### src/rtl/bit_serial_adder_ctrl_pkg.sv
// Shared types and helpers for the bit-serial adder controller.
package bsa_pkg;

    typedef enum logic [1:0] {
        IDLE = 2'd0,
        RUN  = 2'd1,
        DONE = 2'd2
    } state_e;

    localparam int MIN_WIDTH = 2;

    // Ceiling log2, never below 1 so a counter always has at least one bit.
    function automatic int clog2(input int value);
        int r;
        r = 1;
        for (int i = 1; i < 32; i++) begin
            if ((1 << i) < value) r = i + 1;
        end
        return r;
    endfunction

endpackage

### src/rtl/bit_serial_adder_ctrl_fa_bit_cell.sv
// Single-bit full adder; the only arithmetic in the serial adder.
module fa_bit_cell (
    input  logic a,
    input  logic b,
    input  logic ci,
    output logic s,
    output logic co
);

    logic w_p;

    assign w_p = a ^ b;
    assign s   = w_p ^ ci;
    assign co  = (a & b) | (ci & w_p);

endmodule

### src/rtl/bit_serial_adder_ctrl.sv
// Bit-serial add/subtract engine: one full-adder cell walked LSB first
// over WIDTH bits, with valid/ready handshakes on operands and result.
module bit_serial_adder_ctrl
    import bsa_pkg::*;
#(
    parameter int WIDTH = 8
) (
    input  logic             clk,
    input  logic             rst,
    input  logic             start_valid,
    output logic             start_ready,
    input  logic [WIDTH-1:0] op_a,
    input  logic [WIDTH-1:0] op_b,
    input  logic             cin,
    input  logic             sub,
    output logic             res_valid,
    input  logic             res_ready,
    output logic [WIDTH-1:0] result,
    output logic             cout,
    output logic             overflow
);

    localparam int                CNT_W = clog2(WIDTH);
    localparam logic [CNT_W-1:0]  LAST  = CNT_W'(WIDTH - 1);

    state_e           r_state;
    state_e           w_next_state;
    logic [CNT_W-1:0] r_cnt;
    logic [WIDTH-1:0] r_a;
    logic [WIDTH-1:0] r_b;
    logic [WIDTH-1:0] r_res;
    logic             r_carry;
    logic             r_cout;
    logic             r_ovf;
    logic             r_start_ready;
    logic             r_res_valid;
    logic             w_s;
    logic             w_co;
    logic             w_accept;
    logic             w_last;

    assign w_accept = (r_state == IDLE) && start_valid;
    assign w_last   = (r_cnt == LAST);

    fa_bit_cell u_cell (
        .a  (r_a[0]),
        .b  (r_b[0]),
        .ci (r_carry),
        .s  (w_s),
        .co (w_co)
    );

    always_comb begin
        w_next_state = r_state;
        case (r_state)
            IDLE:    if (start_valid) w_next_state = RUN;
            RUN:     if (w_last)      w_next_state = DONE;
            DONE:    if (res_ready)   w_next_state = IDLE;
            default:                  w_next_state = IDLE;
        endcase
    end

    always_ff @(posedge clk) begin
        if (rst) begin
            r_state       <= IDLE;
            r_start_ready <= 1'b1;
            r_res_valid   <= 1'b0;
            r_res         <= '0;
            r_cout        <= 1'b0;
            r_ovf         <= 1'b0;
            r_cnt         <= '0;
            r_carry       <= 1'b0;
        end else begin
            r_state       <= w_next_state;
            r_start_ready <= (w_next_state == IDLE);
            r_res_valid   <= (w_next_state == DONE);
            if (w_accept) begin
                // Subtract is A + ~B + 1, so the carry seeds with 1 and cin is ignored.
                r_carry <= sub | cin;
                r_cnt   <= '0;
            end else if (r_state == RUN) begin
                r_res   <= {w_s, r_res[WIDTH-1:1]};
                r_carry <= w_co;
                if (w_last) begin
                    r_cout <= w_co;
                    r_ovf  <= r_carry ^ w_co;
                end else begin
                    r_cnt <= r_cnt + 1'b1;
                end
            end
        end
    end

    always_ff @(posedge clk) begin
        if (w_accept) begin
            r_a <= op_a;
            r_b <= sub ? ~op_b : op_b;
        end else if (r_state == RUN) begin
            r_a <= r_a >> 1;
            r_b <= r_b >> 1;
        end
    end

    assign start_ready = r_start_ready;
    assign res_valid   = r_res_valid;
    assign result      = r_res;
    assign cout        = r_cout;
    assign overflow    = r_ovf;

endmodule

### config.mk
export PLATFORM = ihp-sg13g2
export DESIGN_NAME = bit_serial_adder_ctrl
export DESIGN_NICKNAME = d
export VERILOG_FILES = /design/src/rtl/bit_serial_adder_ctrl_pkg.sv /design/src/rtl/bit_serial_adder_ctrl_fa_bit_cell.sv /design/src/rtl/bit_serial_adder_ctrl.sv
export SDC_FILE = /design/constraint.sdc
export NUM_CORES = 1
export LEC_CHECK = 0
export ABC_AREA = 1
export BUFFER_PORTS_ARGS = -buffer_cell sg13g2_buf_4
export CAP_MARGIN = 0
export CELL_PAD_IN_SITES_DETAIL_PLACEMENT = 1
export CELL_PAD_IN_SITES_GLOBAL_PLACEMENT = 1
export CORE_UTILIZATION = 46
export CTS_CLUSTER_SIZE = 8
export DETAILED_ROUTE_END_ITERATION = 10
export PLACE_DENSITY = 0.91
export SLEW_MARGIN = 20
export SYNTH_ARGS = -nofsm -noshare
export SYNTH_HDL_FRONTEND = slang
export SYNTH_HIERARCHICAL = 1
export SYNTH_SLANG_ARGS = --single-unit
### constraint.sdc
create_clock -name clk -period 2.2 [get_ports clk]
set_input_delay 0.11 -clock clk [delete_from_list [all_inputs] [get_ports clk]]
set_output_delay 0.11 -clock clk [all_outputs]
set_load 0.05 [all_outputs]
After elaboration in Yosys (flattened, before gate mapping) --
Cells that the tools add are included.
Word-level totals: flip-flop bits (word level) 63, input bits 22, output and inout bits 12, word-level logic and storage cells 44
Operators by class: add/subtract/negate cells 1, eq/ne operators 4, multiplexer cells 11, bitwise operators 10, reductions and logical operators 8
Operators by type and width (number):
- 2-to-1 mux 8 bit | 5
- adder 32 x 1 -> 32 bit (second input constant) | 1
- == test 32 x 3 -> 1 bit (second input constant) | 1
- NOT 8 bit | 1
- 2-to-1 mux 2 bit | 3
- case mux 2 bit (3 select lines) | 1
- == test 2 bit (second input constant) | 2
- logical NOT 2 bit | 2
- AND reduction 2 bit | 2
- AND reduction 3 bit | 1
- bitwise XOR 1 bit | 3
- bitwise AND 1 bit | 2
- == test 2 x 1 -> 1 bit (second input constant) | 1
- 2-to-1 mux 1 bit | 2
- NOT 1 bit | 2
- OR 1 bit | 2
- nonzero test 2 bit | 1
- OR reduction 2 bit | 1
- logical AND 1 bit | 1

Depth between registers and ports, before layout --
Gate-level depths: netlist of run 1.
word-level depth 5, gate-level depth with buffers 17, mapped depth without buffers 17

Cells and area by module --
Netlist of run 1, hierarchy kept.
Modules (own cells, without submodules):
- bit_serial_adder_ctrl | instances 1, cells each 367, area each 5649.8 um^2, sequential area each 3037.3 um^2
- fa_bit_cell | instances 1, cells each 11, area each 88.9 um^2, sequential area each 0.0 um^2

Worst setup path after synthesis of run 1 --
OpenSTA, ideal clock, no wires.
kind register to register, start point register r_cnt[0], end point register r_cnt[27], setup time 124 ps, arrival time 1627 ps, required time 2076 ps, setup slack 448 ps, stages on the path, launching flop included 14, buffers on the path 0, clock period less this slack 1752 ps, cells stage by stage dfrbpq_1 -> nand2_2 -> nor2b_2 -> nand4_1 -> nor3_1 -> nand4_1 -> nor3_2 -> nand3_1 -> nor3_2 -> nand3_1 -> nor2_1 -> xnor2_1 -> nand2_2 -> a21oi_2
Between the ends: cells in the longest elaborated chain, start to end 3, elaborated cells between the ends (all ways) 4, those cells by class add/sub: 1; eq/ne: 1; bitwise: 1; reduce/logical: 1
RTL lines:
- start, declared | RTL line bit_serial_adder_ctrl.sv:28 | logic [CNT_W-1:0] r_cnt;
- start signal, assigned | RTL line bit_serial_adder_ctrl.sv:88 | r_cnt <= r_cnt + 1'b1;
- branches (longest 3 deep; another with adder 32 x 1 -> 32 bit)
Several ways; the timed one is not identified. A chain may end at the register's enable or synchronous reset.

Worst setup path after layout of run 1 --
start point register r_cnt[0], end point register r_cnt[15]
Same word-level chain as after synthesis.

==> tab_implementation.tex, run 1 <==
\begin{tabular}{lr}
\hline
Metric & Value \\
\hline
\multicolumn{2}{l}{\textbf{Drt}} \\
First DRT Iteration DRCs & 221 \\
Metal4 wire length & 719 um \\
Post-DRT Antenna Nets & 0 \\
Detail-routed via count per cell & 5.97 \\
Metal3 WL post-DR & 5170 um \\
Number of search-and-repair iterations in the first detailed-routing pass & 4 \\
Number of design rule violations left after detail routing & 0 \\
Top sig layer & Metal4 \\
Drt wl/cell & 26.7 um \\
Total wire length & 13700 um \\
Length of routed wiring on Metal2 & 7770 um \\
Total via count after detailed routing & 3053 \\
\multicolumn{2}{l}{\textbf{STA}} \\
Count of final max-slew check failures & 0 \\
Worst-Margin Slew & 268 ps \\
Final setup viols & 0 \\
Max-fanout violation count & 1 \\
Ratio of final minimum period to clock period & 89.1\% \\
Setup repair after global routing missed its margin & false \\
Fin. Hold Viols & 0 \\
Final worst path period need & 1960 ps \\
Setup slack after layout & 240 ps \\
TNS Setup & 0 ps \\
Max Fclk & 0.510 GHz \\
Setup clock skew after layout & 6.20 ps \\
Rel. slew slack & 89.3\% \\
\multicolumn{2}{l}{\textbf{Hold path}} \\
Worst Hold Depth & 4 \\
Min-Delay Path Class & input port to flip-flop \\
\multicolumn{2}{l}{\textbf{Power and ir drop}} \\
Part of the power in registers & 59.4\% \\
Switching power & 0.515 mW \\
Ratio of total power to cell area & 377 nW/um2 \\
Power share of the combinational group & 8.5\% \\
Design internal power & 2.24 mW \\
Switching share of power & 18.7\% \\
Leakage & 288 nW \\
Share of power burned in the clock network & 32.1\% \\
Maximum VDD drop & 12.5 mV \\
Overall power & 2.75 mW \\
\multicolumn{2}{l}{\textbf{Floorplan}} \\
Overall die area & 21500 um2 \\
Core Region & 12200 um2 \\
Vertical die dimension & 147 um \\
Boundary pin count & 34 \\
Die width & 147 um \\
Tap cell instance count & 0 \\
Site row count & 29 \\
Starting Density & 47.0\% \\
\multicolumn{2}{l}{\textbf{CTS}} \\
Source-to-sink clock delay at the later pin of the worst-skew pair & 330 ps \\
Cell at the root of the clock tree & sg13g2\_buf\_4 \\
Clk slew on worst S/H paths & 30 ps \\
Largest buffer count on any clock path & 2 \\
TritonCTS clock tree & built \\
Clock sink count & 62 \\
Clock buffers created by TritonCTS & 17 \\
Maximum level of the CTS H-tree & 4 \\
\multicolumn{2}{l}{\textbf{Placed design}} \\
GPL Wtd Cong & 0.441 \\
Instance area at placement & 6710 um2 \\
HPWL reported at the end of detailed placement & 8740 um \\
Input/output buffers & 33 \\
Placement Setup Slack & 172 ps \\
\multicolumn{2}{l}{\textbf{Worst setup path}} \\
Maximum fanout along the worst path & 4 \\
Most repeated library cell on the critical path & sg13g2\_nor2\_1 \\
Capturing element type of the critical path & flip-flop \\
Cells along the critical path & nand2\_2 > nor2b\_2 > nand3\_1 > nor2\_1 > nand2\_1 > nor2\_1 > nand2\_1 > nor2\_2 > nand2\_1 > nor2\_1 > nand2\_1 > inv\_1 > nand3\_1 > nor2\_1 > xnor2\_1 > nor2\_1 \\
Critical-path cell with the highest stage delay & sg13g2\_dfrbpq\_1 \\
Max stage delay on crit path & 200 ps \\
Path type of the worst setup path & flip-flop to flip-flop \\
Category of cells accounting for the largest share of critical-path delay & simple AND/OR/NAND/NOR gates \\
Startpoint types & flip-flop \\
Worst EP required & 2410 ps \\
Reg2reg path depth & 16 \\
Critical path buffer and inverter count & 1 \\
Worst EP arrival & 2170 ps \\
Number of logic stages on the critical path including buffering & 16 \\
\multicolumn{2}{l}{\textbf{Global route}} \\
Remaining Overflow, GRT & 0 \\
Number of antenna violations at the first check in global routing & 0 \\
GRT Resource Usage Total & 9.22\% \\
Pin count of the biggest net entering global routing & 17 \\
Number of global-route vias before repair & 3161 \\
Global-route wire length before repair & 22000 um \\
\multicolumn{2}{l}{\textbf{Cells and area}} \\
Final-layout fill cell count & 840 \\
Final design instance area without fill & 7300 um2 \\
Commonest cells after routing, fill and taps aside & 68 x sg13g2\_nand2\_1, 62 x sg13g2\_dfrbpq\_1, 62 x sg13g2\_tiehi \\
Total inserted antenna cells & 0 \\
Fin util & 59.8\% \\
Post-layout net count & 533 \\
Share of final-layout standard cells stronger than drive strength 1 & 12.1\% \\
Most common library cell in the layout ignoring fill and taps & sg13g2\_nand2\_1 \\
Area delta synth->final & 27.2\% \\
\multicolumn{2}{l}{\textbf{Logic synthesis}} \\
Sequential share of the synthesized area & 52.9\% \\
Distinct cell type count of the synthesized netlist & 28 \\
Post-Syn Instances & 378 \\
Number of synthesized register bits & 62 \\
Yosys warnings & 4 \\
Mean cell area of the mapped netlist & 15.2 um2 \\
Post-synthesis instance area & 5740 um2 \\
\multicolumn{2}{l}{\textbf{Status}} \\
Status & finished with violations \\
Failing checks & max-fanout violations \\
\multicolumn{2}{l}{\textbf{Run}} \\
Max-cap violations & 0 \\
\hline
\end{tabular}
-- power by group through the flow --
stage	registers (mW)	logic (mW)	clock network, mW
detailed placement	1.64	0.200	0
CTS	1.63	0.217	0.885
floorplan	1.66	0.104	0
global placement	1.64	0.190	0
global route	1.64	0.257	0.949
finish	1.63	0.234	0.884
-- Yosys cell counts, drive strengths merged --
cell / count / area (um2)
xnor2: 16 / 232
or3: 1 / 12.7
nand3b: 2 / 25.4
a21oi: 30 / 278
nand4: 9 / 98.0
xor2: 7 / 102
dfrbpq: 62 / 3040
o21ai: 23 / 209
tiehi: 1 / 7.26
nand2b: 2 / 18.1
inv: 51 / 279
buf: 11 / 81.6
and2: 1 / 9.07
nor2b: 4 / 39.9
nor3: 20 / 203
and3: 1 / 12.7
nand2: 72 / 537
a22oi: 7 / 75.9
nor4: 6 / 65.3
nor2: 33 / 243
nand3: 19 / 172
-- worst paths after layout --
path | start | slack (ps) | end
min reg2reg | result[3] | 310 | result[2]
min | op_b[3] | 40 | r_b[3]
max reg2reg | r_cnt[0] | 240 | r_cnt[15]
max | r_cnt[0] | 240 | r_cnt[15]
-- metal layers --
| layer | global-route usage [%] | vias up |
|---|---|---|
| Metal5 | 0 | - |
| Metal4 | 0.279 | 0 |
| Metal3 | 12.5 | 107 |
| Metal2 | 25.8 | 1454 |
| Metal1 | - | 1492 |
-- worst reg2reg max path, stage delays in order (launching register included) --
cell and delay (ps):
sg13g2_dfrbpq_1 200, sg13g2_nand2_2 60, sg13g2_nor2b_2 90, sg13g2_nand3_1 140, sg13g2_nor2_1 110, sg13g2_nand2_1 70, sg13g2_nor2_1 130, sg13g2_nand2_1 150
sg13g2_nor2_2 110, sg13g2_nand2_1 90, sg13g2_nor2_1 100, sg13g2_nand2_1 100, sg13g2_inv_1 70, sg13g2_nand3_1 130, sg13g2_nor2_1 130, sg13g2_xnor2_1 120
sg13g2_nor2_1 50
-- cell families (layout without fill, tap and decap cells) --
logic type      Yosys count  after routing  share of synthesized area [%]
compound gates           60             60                           9.80
xor+xnor                 23             23                           5.82
simple gates            170            170                           25.0
buf+inv                  62            134                           6.29
flops                    62             62                           52.9
other cells               1             62                          0.126
-- registers in the layout (all words and copies together), names as in the netlist --
register,flops
r_carry,1
start_ready,1
r_b,8
r_a,8
r_state,2
result,8
overflow,1
r_cnt,32
cout,1
-- timing repair --
| item | CTS | global route |
|---|---|---|
| hold buffers | 9 | 1 |
| endpoints found under the setup margin | 0 | 3 |
| resized for setup | 0 | 1 |
| setup buffers | 0 | 3 |
| hold endpoints to repair | 11 | 1 |
-- final cells by class --
class	instances	area [um2]	share of cell area, %
timing repair buffer	64	795	10.9
tie	62	450	6.16
clock inverter	2	10.9	0.149
multi-input combinational	253	2340	32.0
inverter	51	279	3.83
clock buffer	17	392	5.37
sequential	62	3040	41.6
-- stage by stage --
step                hold WS (ps)  instances
CTS                         3.49        507
floorplan                    171        439
finish                      41.3        511
detailed placement           269        479
global placement             266        479
global route                17.8        511
Note: power is estimated with default switching activity, not from simulation.
==> inputs of run 2 (changes only) <==
ABC_AREA = 0   (was 1)
CORE_UTILIZATION = 47   (was 46)
clock period = 2.1 ns   (was 2.2 ns; I/O delays follow)
==> run 2 against run 1 <==
The run still ends with max-fanout violations unresolved. Final cell count shrank 8.8%. Worst setup slack gained 140 ps. Maximum frequency grew 14%. Die area shrank 1.6%. Wire length shrank 5.6%. Total power grew 1.2%. Register-to-register slack gained 140 ps. Flip-flop and latch count is the same. Sequential power grew 4%. Synthesized cell count shrank 9.8%. Clock skew grew 1.2 ps. Critical path depth shrank 10. Highest routed layer is now Metal5.
==> tab_implementation.tex, run 2 <==
\begin{tabular}{lr}
\hline
Metric & Value \\
\hline
\multicolumn{2}{l}{\textbf{Drt}} \\
Length of routed wiring on Metal2 & 7050 um \\
Number of search-and-repair iterations in the first detailed-routing pass & 4 \\
Metal4 wire length & 973 um \\
Detail-routed via count per cell & 6.19 \\
Number of design rule violations left after detail routing & 0 \\
Total via count after detailed routing & 2883 \\
Post-DRT Antenna Nets & 0 \\
First DRT Iteration DRCs & 228 \\
Drt wl/cell & 27.6 um \\
Top sig layer & Metal5 \\
Metal3 WL post-DR & 4840 um \\
Total wire length & 12900 um \\
\multicolumn{2}{l}{\textbf{Global route}} \\
Pin count of the biggest net entering global routing & 17 \\
Global-route wire length before repair & 20500 um \\
Remaining Overflow, GRT & 0 \\
GRT Resource Usage Total & 8.71\% \\
Number of antenna violations at the first check in global routing & 0 \\
Number of global-route vias before repair & 2914 \\
\multicolumn{2}{l}{\textbf{Cells and area}} \\
Total inserted antenna cells & 0 \\
Most flops, register & r\_cnt \\
Sequential cell area & 3040 um2 \\
Area delta synth->final & 25.7\% \\
Commonest cells after routing, fill and taps aside & 62 x sg13g2\_dfrbpq\_1, 62 x sg13g2\_tiehi, 44 x sg13g2\_nand2\_1 \\
Final-layout fill cell count & 753 \\
Multi-input gate area in the final layout & 2520 um2 \\
Post-layout net count & 488 \\
Number of flip-flops in the largest register & 32 \\
Share of final-layout standard cells stronger than drive strength 1 & 11.2\% \\
\multicolumn{2}{l}{\textbf{STA}} \\
TNS Setup & 0 ps \\
Setup repair after global routing missed its margin & false \\
Max-fanout violation count & 1 \\
Rel. slew slack & 76.1\% \\
Final worst path period need & 1720 ps \\
Count of final max-slew check failures & 0 \\
Hold WS & 26.2 ps \\
Ratio of final minimum period to clock period & 81.9\% \\
Max Fclk & 0.581 GHz \\
Setup clock skew after layout & 7.37 ps \\
Final setup viols & 0 \\
Fin. Hold Viols & 0 \\
Worst-Margin Slew & 600 ps \\
\multicolumn{2}{l}{\textbf{Logic synthesis}} \\
Top cells by area in the synthesized netlist & sg13g2\_dfrbpq\_1 53\%, sg13g2\_nand2\_1 5.6\%, sg13g2\_xor2\_1 5.6\%, sg13g2\_o21ai\_1 4.7\%, sg13g2\_a21oi\_1 4.3\% \\
Mean cell area of the mapped netlist & 16.8 um2 \\
Cell types with the highest counts after synthesis & 62 x sg13g2\_dfrbpq\_1, 44 x sg13g2\_nand2\_1, 30 x sg13g2\_o21ai\_1 \\
Most frequent cell after synthesis & sg13g2\_dfrbpq\_1 \\
Largest area contributor in the netlist & sg13g2\_dfrbpq\_1 \\
Distinct cell type count of the synthesized netlist & 27 \\
Yosys warnings & 4 \\
Area share of the largest cell type after synthesis & 52.9\% \\
Number of synthesized register bits & 62 \\
Sequential share of the synthesized area & 52.9\% \\
Top FF cell, synth & sg13g2\_dfrbpq\_1 \\
Post-synthesis instance area & 5740 um2 \\
Post-Syn Instances & 341 \\
\multicolumn{2}{l}{\textbf{Power and ir drop}} \\
Maximum VDD drop & 4.94 mV \\
Leakage & 269 nW \\
Overall power & 2.78 mW \\
Ratio of total power to cell area & 386 nW/um2 \\
\multicolumn{2}{l}{\textbf{Hold path}} \\
Min-Delay Path Class & input port to flip-flop \\
Hold wc startpoint & op\_a[0] \\
\multicolumn{2}{l}{\textbf{Worst setup path}} \\
Worst EP required & 2310 ps \\
Capturing element type of the critical path & flip-flop \\
Reg2reg start & r\_cnt[3] \\
Startpoint types & flip-flop \\
Worst EP arrival & 1930 ps \\
Path type of the worst setup path & flip-flop to flip-flop \\
Critical path launch point & r\_cnt[3] \\
Maximum fanout along the worst path & 6 \\
\multicolumn{2}{l}{\textbf{Floorplan}} \\
Die width & 146 um \\
Tap cell instance count & 0 \\
Boundary pin count & 34 \\
Overall die area & 21200 um2 \\
Vertical die dimension & 146 um \\
Site row count & 28 \\
Core Region & 11600 um2 \\
Starting Density & 49.3\% \\
\multicolumn{2}{l}{\textbf{Placed design}} \\
GPL Wtd Cong & 0.505 \\
HPWL reported at the end of detailed placement & 8350 um \\
Input/output buffers & 33 \\
\multicolumn{2}{l}{\textbf{Status}} \\
Failing checks & max-fanout violations \\
Status & finished with violations \\
\multicolumn{2}{l}{\textbf{CTS}} \\
Cell at the root of the clock tree & sg13g2\_buf\_4 \\
Clk slew on worst S/H paths & 30 ps \\
Clock buffers created by TritonCTS & 17 \\
Maximum level of the CTS H-tree & 4 \\
Clock sink count & 62 \\
Post-CTS setup buffer count & 0 \\
TritonCTS clock tree & built \\
Source-to-sink clock delay at the later pin of the worst-skew pair & 330 ps \\
Largest buffer count on any clock path & 2 \\
\multicolumn{2}{l}{\textbf{Run}} \\
Max-cap violations & 0 \\
\hline
\end{tabular}
-- run 2: cell types whose count changed after synthesis, moves of 7 or more --
cell	before	now
sg13g2_a22oi_1	7	16
sg13g2_and2_1	1	8
sg13g2_buf_1	10	18
sg13g2_inv_1	50	7
sg13g2_nand2_1	68	44
sg13g2_nand3_1	19	10
sg13g2_nor3_1	17	3
sg13g2_o21ai_1	23	30
sg13g2_or3_1	1	12
sg13g2_xnor2_1	16	7
sg13g2_xor2_1	7	22
-- run 2: routing by layer --
| layer | GRT usage (%) | vias to the layer above |
|---|---|---|
| Metal2 | 24.5 | 1312 |
| Metal4 | 0.480 | 3 |
| Metal1 | - | 1441 |
| Metal5 | 0 | - |
| Metal3 | 11.6 | 127 |
-- run 2: area by class of cell --
class                   instances  area share [%]
multi-input cells             252            34.9
repair buffers                 64            10.6
inverters                       7           0.528
tie cells                      62            6.24
clock inverters                 2           0.151
flip-flops and latches         62            42.1
clock buffers                  17            5.43
-- run 2: stage by stage --
step	worst slack [ps]	std cells	cell area, um2	util [%]
3_3_place_gp	547	440	6700	57.5
4_1_cts	399	466	7210	62.0
5_1_grt	227	466	7210	62.0
6_report	379	466	7210	62.0
3_5_place_dp	405	440	6700	57.5
2_1_floorplan	755	402	6180	-
-- run 2: final timing paths --
| check | to | slack (ps) | depth (start not counted) |
|---|---|---|---|
| hold reg to reg | r_b[1] | 290 | 2 |
| hold / removal | r_a[0] | 30 | 3 |
| setup / recovery | r_cnt[31] | 380 | 6 |
| setup reg to reg | r_cnt[31] | 380 | 6 |
-- run 2: critical path, stage by stage (launching register included) --
cell	delay, ps
sg13g2_dfrbpq_1	230
sg13g2_nand4_1	290
sg13g2_nor4_2	330
sg13g2_buf_1	200
sg13g2_and4_1	240
sg13g2_nand4_1	160
sg13g2_mux2_1	160
-- run 2: timing repair --
action                    in CTS  in global routing
hold endpoints to repair      11                  0
resized for setup              0                  0
hold buffers                   7                  0
-- run 2: cells by family (layout without fill, tap and decap cells) --
kind of cell | Yosys count | count (layout) | share of synthesized area, %
and+or+nand+nor | 147 | 147 | 23.7
xor gates and xnor gates | 29 | 29 | 7.34
DFF | 62 | 62 | 52.9
other | 1 | 62 | 0.126
AOI/OAI and AO/OA | 75 | 75 | 12.5
buffers and inverters | 26 | 90 | 3.10
muxes | 1 | 1 | 0.316
-- run 2: power by group --
part	switching (mW)	internal (mW)	total, mW
Clock	0.344	0.576	0.920
Combinational	0.106	0.0701	0.176
Sequential	0.0271	1.66	1.69
Total	0.477	2.31	2.78
==> inputs of run 3 (changes only) <==
CORE_UTILIZATION = 43   (was 47)
PLACE_DENSITY = 0.88   (was 0.91)
clock period = 1.4 ns   (was 2.1 ns; I/O delays follow)
==> run 3 against run 2 <==
The run still ends with max-fanout violations unresolved. Worst setup slack worse by 320 ps. First-iteration DRC count down 24%. Clock power up 47%. Total power up 49%. Register-to-register slack worse by 320 ps. Non-clock buffer count up 33. Utilization down 4.2 points. Critical path type unchanged. Critical endpoint is now r_cnt[6].
==> tab_implementation.tex, run 3 (synthesized netlist as in run 2, its figures left out) <==
\begin{tabular}{lr}
\hline
Metric & Value \\
\hline
\multicolumn{2}{l}{\textbf{Floorplan}} \\
Vertical die dimension & 151 um \\
Die width & 151 um \\
Site row count & 30 \\
Overall die area & 22700 um2 \\
Core Region & 13100 um2 \\
Tap cell instance count & 0 \\
Boundary pin count & 34 \\
Starting Density & 43.9\% \\
\multicolumn{2}{l}{\textbf{STA}} \\
Fin. Hold Viols & 0 \\
Worst-Margin Slew & 399 ps \\
Max Fclk & 0.748 GHz \\
Ratio of final minimum period to clock period & 95.5\% \\
Count of final max-slew check failures & 0 \\
Final worst path period need & 1340 ps \\
Final setup viols & 0 \\
TNS Setup & 0 ps \\
Setup clock skew after layout & 6.82 ps \\
Max-fanout violation count & 1 \\
Rel. slew slack & 84.1\% \\
\multicolumn{2}{l}{\textbf{Worst setup path}} \\
Worst EP required & 1590 ps \\
Startpoint types & flip-flop \\
Worst EP arrival & 1530 ps \\
Path type of the worst setup path & flip-flop to flip-flop \\
Reg2reg start & r\_cnt[3] \\
Reg-to-reg slack, setup & 60 ps \\
Capturing element type of the critical path & flip-flop \\
Maximum fanout along the worst path & 6 \\
Critical path launch point & r\_cnt[3] \\
\multicolumn{2}{l}{\textbf{Global route}} \\
Number of antenna violations at the first check in global routing & 0 \\
Number of global-route vias before repair & 2930 \\
Global-route wire length before repair & 18900 um \\
GRT Resource Usage Total & 7.51\% \\
Pin count of the biggest net entering global routing & 17 \\
Remaining Overflow, GRT & 0 \\
\multicolumn{2}{l}{\textbf{Cells and area}} \\
Most common library cell in the layout ignoring fill and taps & sg13g2\_tiehi \\
Share of final-layout standard cells stronger than drive strength 1 & 13.8\% \\
Commonest cells after routing, fill and taps aside & 62 x sg13g2\_tiehi, 61 x sg13g2\_dfrbpq\_1, 44 x sg13g2\_nand2\_1 \\
Number of flip-flops in the largest register & 32 \\
Area delta synth->final & 31.6\% \\
Most flops, register & r\_cnt \\
Total inserted antenna cells & 0 \\
Final design instance area without fill & 7550 um2 \\
Post-layout net count & 521 \\
Final-layout fill cell count & 885 \\
\multicolumn{2}{l}{\textbf{CTS}} \\
Clk slew on worst S/H paths & 30 ps \\
Cell at the root of the clock tree & sg13g2\_buf\_4 \\
Clock buffers created by TritonCTS & 17 \\
Clock sink count & 62 \\
Source-to-sink clock delay at the later pin of the worst-skew pair & 330 ps \\
TritonCTS clock tree & built \\
Maximum level of the CTS H-tree & 4 \\
Largest buffer count on any clock path & 2 \\
\multicolumn{2}{l}{\textbf{Drt}} \\
Post-DRT Antenna Nets & 0 \\
First DRT Iteration DRCs & 174 \\
Drt wl/cell & 23.9 um \\
Number of search-and-repair iterations in the first detailed-routing pass & 4 \\
Detail-routed via count per cell & 5.74 \\
Number of design rule violations left after detail routing & 0 \\
Total wire length & 11900 um \\
Total via count after detailed routing & 2866 \\
\multicolumn{2}{l}{\textbf{Power and ir drop}} \\
Maximum VDD drop & 6.99 mV \\
Ratio of total power to cell area & 550 nW/um2 \\
Leakage & 333 nW \\
\multicolumn{2}{l}{\textbf{Hold path}} \\
Min-Delay Path Class & input port to flip-flop \\
Hold wc startpoint & op\_b[0] \\
\multicolumn{2}{l}{\textbf{Placed design}} \\
Instance area at placement & 6860 um2 \\
HPWL reported at the end of detailed placement & 8490 um \\
Input/output buffers & 33 \\
GPL Wtd Cong & 0.515 \\
\multicolumn{2}{l}{\textbf{Status}} \\
Failing checks & max-fanout violations \\
Status & finished with violations \\
\multicolumn{2}{l}{\textbf{Run}} \\
Max-cap violations & 0 \\
\hline
\end{tabular}
-- run 3: cell types whose count changed in the layout (fill, tap and decap cells not counted), sizes merged --
cell,change
buf,+28
dlygate4sd3,+5
-- run 3: repair_timing --
action,CTS,global route
pin swaps,1,7
setup buffers,0,7
gates resized for setup,1,9
hold buffers,12,0
setup endpoints to repair,5,17
endpoints found under the hold margin,16,0
-- run 3: layer usage --
| metal | wire [um] | GRT usage [%] | up-vias |
|---|---|---|---|
| Metal5 | 8 | 0 | - |
| Metal1 | - | - | 1503 |
| Metal2 | 7180 | 20.7 | 1306 |
| Metal3 | 4420 | 10.4 | 55 |
| Metal4 | 324 | 0.102 | 2 |
-- run 3: path summary, 6_finish.rpt --
check             endpoint  depth (start not counted)
setup / recovery  r_cnt[6]                          8
hold / removal      r_b[0]                          4
setup reg to reg  r_cnt[6]                          8
hold reg to reg     r_b[1]                          2
-- run 3: through the flow --
step                worst slack (ps)  total power [mW]  hold slack (ps)  utilization (%)  instances
global placement                71.3              2.77              239             52.5        461
global route                   -36.1              4.31            0.972             57.8        499
floorplan                       54.9              2.68              123                -        402
CTS                             5.59              4.18            0.628             57.1        492
finish                          63.0              4.15             24.2             57.8        499
detailed placement              4.56              2.79              248             52.5        461
-- run 3: layout make-up --
class                      count  area [um2]  area share, %
sequential                    62        3040           40.2
multi-input combinational    252        2540           33.6
timing repair buffer          97        1080           14.3
tie                           62         450           5.96
clock buffer                  17         392           5.19
inverter                       7        38.1          0.505
clock inverter                 2        10.9          0.144
-- run 3: critical path: stages (launching register included) --
cell,delay [ps]
sg13g2_dfrbpq_1,180
sg13g2_buf_2,100
sg13g2_nor4_1,160
sg13g2_nand4_1,150
sg13g2_buf_2,120
sg13g2_nor3_2,150
sg13g2_buf_2,150
sg13g2_o21ai_1,100
sg13g2_a21oi_1,80
-- run 3: power breakdown --
group | internal (mW) | total, mW | switching [mW]
clock | 0.863 | 1.35 | 0.491
combinational | 0.118 | 0.268 | 0.149
sequential | 2.49 | 2.53 | 0.0386
total | 3.47 | 4.15 | 0.679
